**config.mk**
```make
export PLATFORM = asap7
export DESIGN_NAME = dmem_lsu
export DESIGN_NICKNAME = d
export VERILOG_FILES = /design/src/rtl/dmem_lsu_pkg.sv /design/src/rtl/dmem_lsu_align.sv /design/src/rtl/dmem_lsu.sv
export SDC_FILE = /design/constraint.sdc
export NUM_CORES = 1
export LEC_CHECK = 0
export BUFFER_PORTS_ARGS = -buffer_cell BUFx2_ASAP7_75t_R
export CAP_MARGIN = 5
export CORE_MARGIN = 1.2
export CORE_UTILIZATION = 47
export CORNER = BC
export CTS_CLUSTER_DIAMETER = 40
export DETAILED_ROUTE_END_ITERATION = 12
export HOLD_SLACK_MARGIN = 3.0
export PLACE_DENSITY = 0.8
export SKIP_CTS_REPAIR_TIMING = 1
export SYNTH_ARGS = -nofsm -noshare
export SYNTH_HDL_FRONTEND = slang
export SYNTH_SLANG_ARGS = --single-unit
export TNS_END_PERCENT = 1
```
**constraint.sdc**
```tcl
# times in ps, capacitances in fF
create_clock -name i_clk -period 210 [get_ports i_clk]
set_input_delay 31.5 -clock i_clk [delete_from_list [all_inputs] [get_ports i_clk]]
set_output_delay 31.5 -clock i_clk [all_outputs]
set_load 2 [all_outputs]
```
**src/rtl/dmem_lsu_pkg.sv**
```systemverilog
// Shared types and decode helpers for the data-memory load/store unit.
package dmem_lsu_pkg;

    localparam logic [2:0] F3_B  = 3'b000;
    localparam logic [2:0] F3_H  = 3'b001;
    localparam logic [2:0] F3_W  = 3'b010;
    localparam logic [2:0] F3_BU = 3'b100;
    localparam logic [2:0] F3_HU = 3'b101;

    typedef enum logic [2:0] {
        S_IDLE,
        S_ACCESS,
        S_LOAD_DATA,
        S_MERGE,
        S_DONE
    } lsu_state_t;

    function automatic logic is_misaligned(
        input logic [2:0] funct3,
        input logic [1:0] a
    );
        logic r;
        r = 1'b0;
        case (funct3[1:0])
            2'b01:   r = a[0];
            2'b10:   r = (a != 2'b00);
            default: r = 1'b0;
        endcase
        return r;
    endfunction

    function automatic logic is_illegal(
        input logic       write,
        input logic [2:0] funct3
    );
        logic r;
        if (write)
            r = !(funct3 inside {F3_B, F3_H, F3_W});
        else
            r = !(funct3 inside {F3_B, F3_H, F3_W, F3_BU, F3_HU});
        return r;
    endfunction

endpackage

```
**src/rtl/dmem_lsu_align.sv**
```systemverilog
// Lane extract/extend for loads and lane merge for sub-word stores.
module dmem_lsu_align
    import dmem_lsu_pkg::*;
(
    input  logic [2:0]  funct3,
    input  logic [1:0]  lane,
    input  logic [31:0] rword,
    input  logic [31:0] wdata,
    output logic [31:0] load_data,
    output logic [31:0] merge_data
);

    logic [7:0]  b;
    logic [15:0] h;
    logic        sx;

    always_comb begin
        b          = rword[{lane, 3'b000} +: 8];
        h          = lane[1] ? rword[31:16] : rword[15:0];
        sx         = ~funct3[2];
        load_data  = rword;
        merge_data = rword;
        case (funct3[1:0])
            2'b00: begin
                load_data = {{24{sx & b[7]}}, b};
                merge_data[{lane, 3'b000} +: 8] = wdata[7:0];
            end
            2'b01: begin
                load_data = {{16{sx & h[15]}}, h};
                if (lane[1])
                    merge_data[31:16] = wdata[15:0];
                else
                    merge_data[15:0] = wdata[15:0];
            end
            default: ;
        endcase
    end

endmodule

```
**src/rtl/dmem_lsu.sv**
```systemverilog
// Load/store unit driving a word-wide data memory with one write enable.
module dmem_lsu
    import dmem_lsu_pkg::*;
#(
    parameter int ADDR_WIDTH = 11
) (
    input  logic        i_clk,
    input  logic        i_rst,
    input  logic        i_req_valid,
    output logic        o_req_ready,
    input  logic        i_req_write,
    input  logic [2:0]  i_req_funct3,
    input  logic [31:0] i_req_addr,
    input  logic [31:0] i_req_wdata,
    output logic        o_resp_valid,
    output logic [31:0] o_resp_rdata,
    output logic        o_resp_error,
    output logic [31:0] o_mem_addr,
    output logic [31:0] o_mem_write_data,
    output logic        o_mem_write_enable,
    input  logic [31:0] i_mem_read_data
);

    lsu_state_t            state;
    logic [ADDR_WIDTH+1:0] addr_q;
    logic [2:0]            funct3_q;
    logic                  write_q;
    logic [31:0]           wdata_q;
    logic [31:0]           load_data;
    logic [31:0]           merge_data;
    logic                  req_bad;
    logic                  req_sw;
    logic                  unused_addr;

    assign unused_addr = ^i_req_addr[31:ADDR_WIDTH+2];

    assign req_bad = is_illegal(i_req_write, i_req_funct3)
                   | is_misaligned(i_req_funct3, i_req_addr[1:0]);
    assign req_sw  = i_req_write && (i_req_funct3 == F3_W);

    dmem_lsu_align u_align (
        .funct3     (funct3_q),
        .lane       (addr_q[1:0]),
        .rword      (i_mem_read_data),
        .wdata      (wdata_q),
        .load_data  (load_data),
        .merge_data (merge_data)
    );

    always_ff @(posedge i_clk) begin
        if (i_rst) begin
            state              <= S_IDLE;
            o_req_ready        <= 1'b1;
            o_resp_valid       <= 1'b0;
            o_resp_error       <= 1'b0;
            o_mem_write_enable <= 1'b0;
            addr_q             <= '0;
            funct3_q           <= '0;
            write_q            <= 1'b0;
            wdata_q            <= '0;
        end else begin
            unique case (state)
                S_IDLE: begin
                    if (i_req_valid) begin
                        funct3_q    <= i_req_funct3;
                        write_q     <= i_req_write;
                        wdata_q     <= i_req_wdata;
                        o_req_ready <= 1'b0;
                        if (req_bad) begin
                            state        <= S_DONE;
                            o_resp_valid <= 1'b1;
                            o_resp_error <= 1'b1;
                        end else begin
                            state              <= S_ACCESS;
                            addr_q             <= i_req_addr[ADDR_WIDTH+1:0];
                            o_mem_write_enable <= req_sw;
                        end
                    end
                end
                S_ACCESS: begin
                    o_mem_write_enable <= 1'b0;
                    if (write_q && funct3_q == F3_W) begin
                        state        <= S_DONE;
                        o_resp_valid <= 1'b1;
                    end else if (write_q) begin
                        // sub-word store: read cycle done, write merged word next
                        state              <= S_MERGE;
                        o_mem_write_enable <= 1'b1;
                    end else begin
                        state        <= S_LOAD_DATA;
                        o_resp_valid <= 1'b1;
                    end
                end
                S_MERGE: begin
                    state              <= S_DONE;
                    o_mem_write_enable <= 1'b0;
                    o_resp_valid       <= 1'b1;
                end
                S_LOAD_DATA, S_DONE: begin
                    state        <= S_IDLE;
                    o_resp_valid <= 1'b0;
                    o_resp_error <= 1'b0;
                    o_req_ready  <= 1'b1;
                end
                default: begin
                    state       <= S_IDLE;
                    o_req_ready <= 1'b1;
                end
            endcase
        end
    end

    assign o_mem_addr = {{(32-ADDR_WIDTH){1'b0}}, addr_q[ADDR_WIDTH+1:2]};

    // read data arrives combinationally in LOAD_DATA/MERGE
    assign o_resp_rdata = (state == S_LOAD_DATA) ? load_data : '0;

    always_comb begin
        o_mem_write_data = '0;
        if (state == S_MERGE)
            o_mem_write_data = merge_data;
        else if (o_mem_write_enable)
            o_mem_write_data = wdata_q;
    end

endmodule

```
; Word-level counts from Yosys, hierarchy flattened
; Index checks and enable logic that the tools add are counted.
[totals]
register_bits = 56
in_bits = 103
out_inout_bits = 100
word_cells = 85
[op_classes]
add_sub_neg = 1
n_eq_ne = 16
n_shift = 3
muxes = 29
bitwise = 6
reduce_logical = 21
[ops]
columns = cell, count
row1 = one-hot mux 32 bit (2 select lines), 2
row2 = two-way mux 32 bit, 3
row3 = two-way mux 16 bit, 3
row4 = bitwise mux 32 bit, 1
row5 = "variable shift 8 x 7 -> 32 bit, first input constant", 1
row6 = variable part select 32 x 6 -> 8 bit, 1
row7 = variable part select 8 x 7 -> 32 bit, 1
row8 = "== test 3 x 2 -> 1 bit, second input constant", 4
row9 = two-way mux 1 bit, 11
row10 = "== test 3 bit, second input constant", 3
row11 = two-way mux 3 bit, 3
row12 = one-hot mux 3 bit (3 select lines), 1
row13 = AND reduction 3 bit, 3
row14 = negator 5 -> 7 bit, 1
row15 = "== test 3 x 1 -> 1 bit, second input constant", 2
row16 = logical NOT 3 bit, 2
row17 = "inequality test 2 bit, second input constant", 3
row18 = one-hot mux 1 bit (2 select lines), 3
row19 = nonzero test 3 bit, 2
row20 = nonzero test 5 bit, 1
row21 = "== test 2 x 1 -> 1 bit, second input constant", 2
row22 = one-hot mux 1 bit (4 select lines), 1
row23 = AND reduction 2 bit, 2
row24 = AND reduction 4 bit, 1
row25 = 12 further kinds, 19

; Longest topological paths before layout
; Gate-level depths: netlist (run 1).
[depth]
depth_word = 8
mapped_depth = 8
depth_no_buf = 5

; Modules after synthesis
; A second synthesis (run 1) with hierarchy kept.
[hier_totals]
cells_unflattened = 704
hier_area_um2 = 75.976
[modules_own_cells]
columns = mod, n_inst, cells_each, area_per_inst_um2, seq_area_each_um2
row1 = dmem_lsu, 1, 422, 48.551, 16.330
row2 = dmem_lsu_align, 1, 282, 27.425, 0.000

; Worst setup path before layout (run 1)
; No wires, ideal clock.
[synth_timing]
path_type = register -> output
startpoint = reg addr_q[1]
endpoint = out o_resp_rdata[30]
arrival_time_ps = 179.3
required_ps = 178.5
path_slack_ps = -0.8
path_stages_with_launch = 9
n_path_buf = 3
cell_sequence = DFFHQNx1 BUFx6f AND2x4 AO21x2 OA211x2 OA211x2 BUFx6f BUFx12f OA21x2
[synth_via]
elab_chain_cells = 4
elab_cells_between_ends = 6
[synth_rtl]
columns = item, line
row1 = "start, declared", dmem_lsu.sv:25  ; logic [ADDR_WIDTH+1:0] addr_q;
row2 = "start signal, assigned", dmem_lsu.sv:75  ; addr_q <= i_req_addr[ADDR_WIDTH+1:0];
row3 = variable part select 32 x 6 -> 8 bit / two-way mux 16 bit (equally long branches), "dmem_lsu_align.sv:18, dmem_lsu_align.sv:19"
row4 = bitwise AND 1 bit (on tied branches), "dmem_lsu_align.sv:25, dmem_lsu_align.sv:29"
row5 = one-hot mux 32 bit (2 select lines) (*), dmem_lsu_align.sv:23  ; case (funct3[1:0])
row6 = two-way mux 32 bit (*), dmem_lsu.sv:116  ; assign o_resp_rdata = (state == S_LOAD_DATA) ? load_data : '0;
row7 = "end, declared", dmem_lsu.sv:16  ; output logic [31:0] o_resp_rdata,
; Every way passes the cells marked *; elsewhere a longest branch is shown, timed or not.

; Final worst setup path (run 1)
[layout_timing]
startpoint = reg addr_q[1]
endpoint = out o_resp_rdata[23]
; Same word-level chain as after synthesis.

==> results of run 1 <==
per-layer routing:
layer	vias to the layer above	routed length [um]
M3	640	964
M1	2589	-
M5	2	121
M2	3438	650
M4	150	268
M7	-	0
M6	0	0
how the worst max path moves through the flow:
stage                                      start          endpoint  slack, ps
after global placement    addr_q[1]$_SDFFE_PP0P_  o_resp_rdata[28]        -15
after detailed placement  addr_q[1]$_SDFFE_PP0P_  o_resp_rdata[27]        -17
after floorplan           addr_q[1]$_SDFFE_PP0P_  o_resp_rdata[16]        0.2
after global routing      addr_q[1]$_SDFFE_PP0P_  o_resp_rdata[23]        -66
final                     addr_q[1]$_SDFFE_PP0P_  o_resp_rdata[23]        -60
after CTS                 addr_q[1]$_SDFFE_PP0P_  o_resp_rdata[27]        -70
per-stage QoR:
step / hold slack (ps) / instance area, um2 / power, mW
5_1_grt: 3.41 / 87.7 / 1.30
2_1_floorplan: 34.0 / 71.0 / 0.931
4_1_cts: 0.405 / 84.0 / 1.24
3_3_place_gp: 35.0 / 83.3 / 1.03
3_5_place_dp: 36.8 / 83.3 / 1.04
6_report: 4.48 / 87.7 / 1.26
power groups by stage:
stage | registers, mW | logic (mW) | clock network [mW]
after CTS | 0.500 | 0.521 | 0.214
after floorplan | 0.508 | 0.423 | 0
final | 0.502 | 0.548 | 0.210
after global placement | 0.515 | 0.513 | 0
after detailed placement | 0.516 | 0.520 | 0
after global routing | 0.504 | 0.569 | 0.224
cell families after synthesis:
group	after synthesis	synth area share [%]
other cells	1	0.0624
flops	56	23.3
compound gates	288	44.7
simple gates	151	19.2
buf+inv	136	12.8
worst reg2reg max path, stage delays in order, from the launching register on:
cell and delay (ps):
DFFHQNx1 59, INVx1 18, BUFx3 24, OR4x1 34
AND3x1 17, AO32x1 25, AOI221x1 13
sequential cells by signal (all words and copies together) (netlist names):
register            cells
addr_q                 13
funct3_q                3
o_mem_write_enable      1
o_req_ready             1
o_resp_error            1
o_resp_valid            1
state                   3
wdata_q                32
write_q                 1
layout make-up:
| type | count | area, um2 |
|---|---|---|
| Timing Repair Buffer | 254 | 20.1 |
| Tie cell | 21 | 0.919 |
| Tap cell | 88 | 2.57 |
| Fill cell | 820 | 56.6 |
| Inverter | 46 | 2.06 |
| Clock inverter | 3 | 0.277 |
| Clock buffer | 5 | 0.510 |
| Sequential cell | 56 | 16.3 |
| Multi-Input combinational cell | 440 | 45.0 |
cells in the mapped netlist:
library cell	number
OR2x2	7
BUFx12f	1
AO22x1	17
OAI21x1	17
BUFx2	86
TIELOx1	1
OR4x1	3
OR3x1	20
AND2x4	2
NAND2x2	1
NOR2x1	26
INVx2	1
OA21x2	74
AO211x2	3
BUFx3	1
NAND2x1	44
BUFx6f	2
AO221x1	17
AOI221x1	1
AO21x1	80
AND2x2	41
INVx1	45
AO21x2	1
AO32x1	10
OA211x2	68
AND3x1	7
DFFHQNx1	56
==> qor.yml, run 1 <==
regToRegEndpoint: "o_resp_valid$_SDFFE_PP0P_"
post-route-drc-count: 0
dpl.hpwl_um: 1590
start_util_pct: 48.6
yosysTopAreaCell: "DFFHQNx1"
worstHoldStart: "i_req_addr[0]"
mostFrequentLayoutCells: "198 x BUFx2, 79 x AO21x1, 74 x OA21x2, 69 x OA211x2, 55 x DFFHQNx1"
vias_per_cell: 7.47
numCtsBuffers: 5
switchingPower_uw: 447
grt_use_m3_pct: 22.0
critical_path_depth: 6
critPathMaxFanout: 8
core_um2: 144
cpMaxStageDelayCell: "DFFHQNx2"
cp_slowest_stage_delay_ps: 58
final_core_util_pct: 60.8
die_area_um2: 213
cts_tree: "built"
start_kind: "flop"
num_antenna_cells: 0
dr.pass1.iters: 4
place_inst: 859
grt_max_degree: 53
drv_cap: 0
fin_crit_ps: 270
final_hold_viol_count: 0
hold_path_class: "input pin to flop"
use_m2_pct: 23.2
path_class: "flop to primary output"
cp_data_arrival_time_ps: 238
crit_chain: "AND2x4 > AO21x2 > OA211x2 > OA211x2 > OA21x2 > BUFx3"
yosysWarnings: 1
insertion_delay_ps: 47
wl_per_cell_um: 2.19
die_w_um: 14.6
syn_area_um2: 70.1
endpoint_kind: "primary output"
layout_setup_ws_ps: -59.9
yosys.cell_types.count: 27
yosysTopAreaCellShare_pct: 23.3
clk_pin_slew_ps: 25
finalClockSkew_ps: 4.16
hold_end: "addr_q[0]$_SDFFE_PP0P_"
worstPathRequired_ps: 179
vias: 6819
critPathTopFamily: "compound AO/OA/AOI/OAI gates"
power.density_nw_per_um2: 14400
grt_pass1_vias: 6035
cts-htree-levels: 2
rows: 44
crit_path_frequent_cell: "OA211x2"
max_freq_mhz: 3700
syn2layout_area_growth_pct: 25.2
worst-r2r-cell-count: 6
grt_pass1_wl_um: 2980
grt.total_usage_pct: 10.8
port_buffers: 162
tightest_slew_ps: 67.3
syn_inst: 632
synth_area_per_cell_um2: 0.111
period_share_pct: 129
grtUsagem4_pct: 3.28
violations: "negative setup slack"
power_frac_seq_pct: 39.8
rsz0062_at_grt: "yes"
hold_depth: 2
status: "complete, but fails checks"
final_common_cell: "BUFx2"
top_level_ports: 203
setup_tns_ps: -3396
ys_ff_latch: 56
seq_area_frac_synth_pct: 23.3
r2r_start: "funct3_q[0]$_SDFFE_PP0P_"
finalMaxSlewViolations: 0
globalRouteOverflowTotal: 0
r2r_setup_slack_ps: 8
internal_power_uw: 812
critPathBufInv: 1
clockPowerShare_pct: 16.7
ant_nets: 0
wl_um: 2000
combPwrFrac_pct: 43.5
fin_nets: 927
grt.busiest_layer: "M2"
drive_above_1_share_pct: 56.5
preCtsSetupSlack_ps: -16.6
cts_root_buffer: "BUFx4"
slew_headroom_pct: 79.0
synthTopCellsByArea: "DFFHQNx1 23%, OA211x2 11%, OA21x2 11%"
drtIter0Drc: 236
vdd_drop_max_uv: 4790
die_h_um: 14.6
gp_congestion: 0.611
cts_sinks: 56
cts_max_path_buffers: 2
finalSetupViolCount: 64
p_sw_share_pct: 35.5
finalNonFillerCells: 913
p_leak_nw: 58.5
Note: power is estimated with default switching activity, not from simulation.
==> inputs of run 2 (changes only) <==
ABC_AREA = 1   (was unset)
CORE_UTILIZATION = 49   (was 47)
==> run 2 against run 1 <==
- the flow still finishes with violations (negative setup slack)
- count of clock-buffer cells in the layout is 1 higher
- combinational power rose by 46%
- fmax increased by 5.1%
- via count rose by 9.4%
- critical path type unchanged
- largest cell class unchanged
- largest power group unchanged
==> qor.yml, run 2 <==
grt.total_usage_pct: 10.7
drtIter0Drc: 159
p_sw_share_pct: 39.5
rsz0062_at_grt: "yes"
cts_tree: "built"
async_reset_ff_share_pct: 0
cts-htree-levels: 2
setup_tns_ps: -2659
numCtsBuffers: 5
internal_power_uw: 959
max_freq_mhz: 3890
globalRouteOverflowTotal: 0
cts_sinks: 56
dr.pass1.iters: 4
wl_per_cell_um: 2.04
top_level_ports: 203
clockPowerShare_pct: 17.1
vias: 7463
die_h_um: 15.5
status: "complete, but fails checks"
largest_registers: "wdata_q (32), addr_q (13)"
hold_path_class: "input pin to flop"
power_frac_seq_pct: 32.4
worst-r2r-cell-count: 8
regMostFlops: "wdata_q"
wl_um: 2180
hold_end: "wdata_q[14]$_SDFFE_PP0P_"
r2r_setup_slack_ps: 10
gp_congestion: 0.587
r2r_start: "state[1]$_SDFFE_PP0P_"
yosysWarnings: 1
post-route-drc-count: 0
rows: 47
cpMaxStageDelayCell: "DFFHQNx1"
power.density_nw_per_um2: 15200
p_leak_nw: 70.4
start_kind: "flop"
finalMaxSlewViolations: 0
violations: "negative setup slack"
critPathMaxFanout: 5
clk_pin_slew_ps: 24
preCtsSetupSlack_ps: 2.28
wl_m2_um: 784
core_um2: 165
regToRegEndpoint: "addr_q[1]$_SDFFE_PP0P_"
cp_slowest_stage_delay_ps: 51
ys.flop_type: "DFFHQNx1"
num_antenna_cells: 0
final_common_cell: "BUFx2"
vdd_drop_max_uv: 5340
grt_pass1_vias: 6566
power_mw: 1.58
ant_nets: 0
synthTopCellsByArea: "DFFHQNx1 19%, NAND2x1 13%, AOI21x1 8.8%"
fin_nets: 1076
wl_m4_um: 290
crit_chain: "BUFx6f > NAND2x1 > AO21x1 > AOI21x1 > OAI21x1 > BUFx3 > AOI21x1 > BUFx3"
path_class: "flop to primary output"
cts_max_path_buffers: 2
mostFrequentLayoutCells: "156 x BUFx2, 125 x NAND2x1, 85 x BUFx3, 77 x NOR2x1, 63 x AOI21x1"
final_hold_viol_count: 0
tightest_slew_ps: 61.8
combPwrFrac_pct: 50.5
yosys.cell_types.count: 31
start_util_pct: 50.8
synth_area_per_cell_um2: 0.108
insertion_delay_ps: 46
finalClockSkew_ps: 3.09
worstPathRequired_ps: 179
hold_depth: 2
dpl.hpwl_um: 1740
syn_inst: 778
yosysTopAreaCellShare_pct: 19.5
period_share_pct: 122
synthTopCellsByCount: "125 x NAND2x1, 82 x BUFx2, 80 x NOR2x1, 63 x AOI21x1, 58 x AO21x1"
die_area_um2: 240
largest_reg_flops: 32
worstHoldStart: "i_req_wdata[14]"
cts_root_buffer: "BUFx4"
finalSetupViolCount: 64
grt_pass1_wl_um: 3370
syn2layout_area_growth_pct: 24.5
seq_area_frac_synth_pct: 19.5
die_w_um: 15.5
syn_area_um2: 83.8
yosysTopAreaCell: "DFFHQNx1"
endpoint_kind: "primary output"
m3_length_um: 984
ys_ff_latch: 56
slew_headroom_pct: 80.7
port_buffers: 162
yosysMostFrequentCell: "NAND2x1"
switchingPower_uw: 626
vias_per_cell: 6.99
final_core_util_pct: 63.2
layout_setup_ws_ps: -46.9
drive_above_1_share_pct: 43.1
cp_data_arrival_time_ps: 225
grt_max_degree: 33
drv_cap: 0
fin_crit_ps: 257
run 2: changes by cell type in the layout (fill, tap and decap cells not counted), sizes merged, moves of 17 or more:
cell and delta:
NOR2 +57, AOI21 +63, OA211 -42, OA21 -24, OAI21 +40, AO21 -23
AO221 -17, NAND2 +84, OR2 +17, AND2 -22, OR3 -19
run 2: how the worst max path moves through the flow:
stage                                       from                               to
after global placement     state[1]$_SDFFE_PP0P_  o_mem_write_enable$_SDFFE_PP0P_
after CTS                 addr_q[1]$_SDFFE_PP0P_             o_mem_write_data[14]
final                     addr_q[0]$_SDFFE_PP0P_                 o_resp_rdata[30]
after global routing      addr_q[0]$_SDFFE_PP0P_                 o_resp_rdata[30]
after detailed placement   state[1]$_SDFFE_PP0P_  o_mem_write_enable$_SDFFE_PP0P_
after floorplan            state[0]$_SDFFE_PP0P_             o_mem_write_data[11]
run 2: power groups by stage:
stage,Sequential [mW],Clock [mW],Combinational (mW)
5_1_grt,0.518,0.283,0.832
4_1_cts,0.513,0.274,0.759
6_report,0.514,0.270,0.801
3_3_place_gp,0.528,0,0.754
3_5_place_dp,0.529,0,0.757
2_1_floorplan,0.518,0,0.610
run 2: final cells by class:
class                           count  area (um2)
Sequential cell                    56        16.4
Tie cell                           21       0.919
Tap cell                           94        2.74
Fill cell                         931        60.8
Clock buffer                        6       0.948
Clock inverter                      2       0.190
Multi-Input combinational cell    564        57.8
Inverter                           59        2.73
Timing Repair Buffer              266        22.7
run 2: critical path: cells and delay by family (launching register included):
family,cells,cell delay [ps]
AOI/OAI and AO/OA,4,58
and+or+nand+nor,1,10
DFF,1,51
buffers and inverters,3,58
run 2: cell families after synthesis:
group | after synthesis | synth area share (%)
AO/OA/AOI/OAI | 296 | 39.1
AND/OR/NAND/NOR | 266 | 28.8
buffers and inverters | 157 | 12.2
flip-flops | 56 | 19.5
XOR/XNOR | 2 | 0.383
other | 1 | 0.0522
run 2: metal layers:
layer / share of wire, % / GRT usage (%) / vias to the layer above
M1: - / - / 2933
M2: 36 / 25.3 / 3862
M3: 45 / 19.2 / 560
M4: 13 / 3.95 / 108
M5: 5.4 / 3.94 / 0
M6: 0 / 0 / 0
M7: 0 / 0 / -
run 2: metrics by stage:
stage / hold WS, ps / instances / area [um2]
2_1_floorplan: 35.2 / 798 / 84.7
3_3_place_gp: 36.3 / 1020 / 98.5
6_report: 4.09 / 1068 / 104
3_5_place_dp: 36.6 / 1020 / 98.5
4_1_cts: -3.87 / 1028 / 99.6
5_1_grt: 3.09 / 1068 / 104
==> inputs of run 3 (changes only) <==
CELL_PAD_IN_SITES_DETAIL_PLACEMENT = 0   (was unset)
CELL_PAD_IN_SITES_GLOBAL_PLACEMENT = 1   (was unset)
CORE_MARGIN = unset   (was 1.2)
CORE_UTILIZATION = 36   (was 49)
PLACE_DENSITY = unset   (was 0.8)
PLACE_DENSITY_LB_ADDON = 0.1   (was unset)
==> run 3 against run 2 <==
- the run still ends with negative setup slack unresolved
- count of clock-buffer cells in the layout fell by 1
- sequential power barely moved
- power fell by 3.6%
- sequential share of layout area barely moved
- register-to-register slack barely moved
- clock skew fell by 0.75 ps
- clock power fell by 20%
- combinational power barely moved
- cell count rose by 1.9%
- hold slack improved by 1.6 ps
- critical path depth rose by 1
- routed wire length rose by 12%
- critical path type unchanged
==> qor.yml, run 3 (same netlist as run 2, synthesis figures left out) <==
drive_above_1_share_pct: 43.1
die_w_um: 17.3
core_um2: 230
fillers: 1297
cp_slowest_stage_delay_ps: 53
ant_nets: 0
cts-htree-levels: 2
drtIter0Drc: 108
fin_nets: 1078
cts_sinks: 56
p_sw_share_pct: 41.4
switchingPower_uw: 633
largest_reg_flops: 32
rows: 56
internal_power_uw: 896
gp_congestion: 0.583
finalSetupViolCount: 64
slew_headroom_pct: 75.6
final_cell_area_um2: 104
vias: 7417
wl_um: 2430
num_antenna_cells: 0
syn2layout_area_growth_pct: 24.2
mostFrequentLayoutCells: "186 x BUFx2, 125 x NAND2x1, 75 x NOR2x1, 63 x AOI21x1, 60 x BUFx3"
combPwrFrac_pct: 52.3
violations: "negative setup slack"
layout_setup_ws_ps: -49.0
cts_tree: "built"
worstPathRequired_ps: 179
port_buffers: 162
regMostFlops: "wdata_q"
tightest_slew_ps: 78.1
fin_crit_ps: 259
vdd_drop_max_uv: 4670
vias_per_cell: 6.82
placed_cell_area_um2: 98.8
final_common_cell: "BUFx2"
final_core_util_pct: 45.2
path_class: "flop to primary output"
critPathMaxFanout: 6
endpoint_kind: "primary output"
grt_pass1_wl_um: 3620
clk_pin_slew_ps: 24
globalRouteOverflowTotal: 0
finalMaxSlewViolations: 0
drv_cap: 0
crit_chain: "BUFx6f > NOR2x2 > BUFx6f > NOR2x1 > AO21x1 > AND2x2 > OAI21x1 > NAND2x1 > BUFx3"
p_leak_nw: 68.7
dpl.hpwl_um: 1930
insertion_delay_ps: 46
r2r_start: "state[1]$_SDFFE_PP0P_"
status: "complete, but fails checks"
worstHoldStart: "i_req_funct3[2]"
hold_end: "funct3_q[2]$_SDFFE_PP0P_"
top_level_ports: 203
rsz0062_at_grt: "yes"
power.density_nw_per_um2: 14700
max_freq_mhz: 3860
hold_depth: 3
worst-r2r-cell-count: 6
dr.pass1.iters: 4
largest_registers: "wdata_q (32), addr_q (13)"
r2r_setup_slack_ps: 10
post-route-drc-count: 0
hold_path_class: "input pin to flop"
die_h_um: 17.3
final_hold_viol_count: 0
die_area_um2: 298
period_share_pct: 123
power_frac_seq_pct: 33.7
cp_data_arrival_time_ps: 227
cpMaxStageDelayCell: "DFFHQNx2"
cts_max_path_buffers: 2
finalClockSkew_ps: 2.34
wl_per_cell_um: 2.24
power_mw: 1.53
regToRegEndpoint: "wdata_q[19]$_SDFFE_PP0P_"
grt_max_degree: 55
grt.total_usage_pct: 9.54
cts_root_buffer: "BUFx4"
start_kind: "flop"
start_util_pct: 36.4
crit_path_frequent_cell: "BUFx6f"
grt_pass1_vias: 6710
preCtsSetupSlack_ps: -2.24
numCtsBuffers: 5
clockPowerShare_pct: 14.1
==> run 3: how the worst max path moves through the flow <==
stage	start	endpoint	depth (start not counted)
floorplan	state[0]$_SDFFE_PP0P_	o_mem_write_data[11]	8
global placement	addr_q[1]$_SDFFE_PP0P_	o_mem_write_data[10]	8
detailed placement	addr_q[1]$_SDFFE_PP0P_	o_mem_write_data[9]	8
CTS	addr_q[1]$_SDFFE_PP0P_	o_mem_write_data[9]	8
global route	addr_q[1]$_SDFFE_PP0P_	o_mem_write_data[25]	9
finish	addr_q[1]$_SDFFE_PP0P_	o_mem_write_data[26]	9
==> run 3: power groups by stage <==
stage | Sequential (mW) | Clock (mW) | Combinational, mW
final | 0.514 | 0.215 | 0.799
after global routing | 0.518 | 0.231 | 0.834
after CTS | 0.513 | 0.223 | 0.767
after detailed placement | 0.529 | 0 | 0.765
after global placement | 0.528 | 0 | 0.761
after floorplan | 0.518 | 0 | 0.610
==> run 3: metrics by stage <==
step | std cells | hold slack [ps] | setup TNS, ps
4_1_cts | 1043 | -5.00 | -3281
3_3_place_gp | 1035 | 36.3 | -0.522
3_5_place_dp | 1035 | 36.5 | -8.00
5_1_grt | 1088 | 4.07 | -3465
6_report | 1088 | 5.67 | -2908
2_1_floorplan | 798 | 35.2 | -22.0
==> run 3: layout make-up <==
type / count / area (um2) / area share, %
multi-input cells: 564 / 57.5 / 55.3
repair buffers: 268 / 22.5 / 21.6
flip-flops and latches: 56 / 16.4 / 15.7
well taps: 112 / 3.27 / 3.14
inverters: 59 / 2.68 / 2.58
tie cells: 21 / 0.919 / 0.882
clock buffers: 5 / 0.510 / 0.490
clock inverters: 3 / 0.277 / 0.266
==> run 3: critical path, delay by kind of cell (launching register included) <==
| family | cells | cell delay, ps |
|---|---|---|
| flops | 1 | 53 |
| buf+inv | 3 | 53 |
| simple gates | 4 | 43 |
| compound gates | 2 | 28 |
==> run 3: metal layers <==
metal / vias to the layer above / wire, um / global-route usage [%]
M3: 424 / 1130 / 18.3
M1: 2937 / - / -
M6: 0 / 0 / 0
M2: 3970 / 987 / 22.1
M7: - / 0 / 0
M5: 0 / 72 / 2.18
M4: 86 / 241 / 4.05
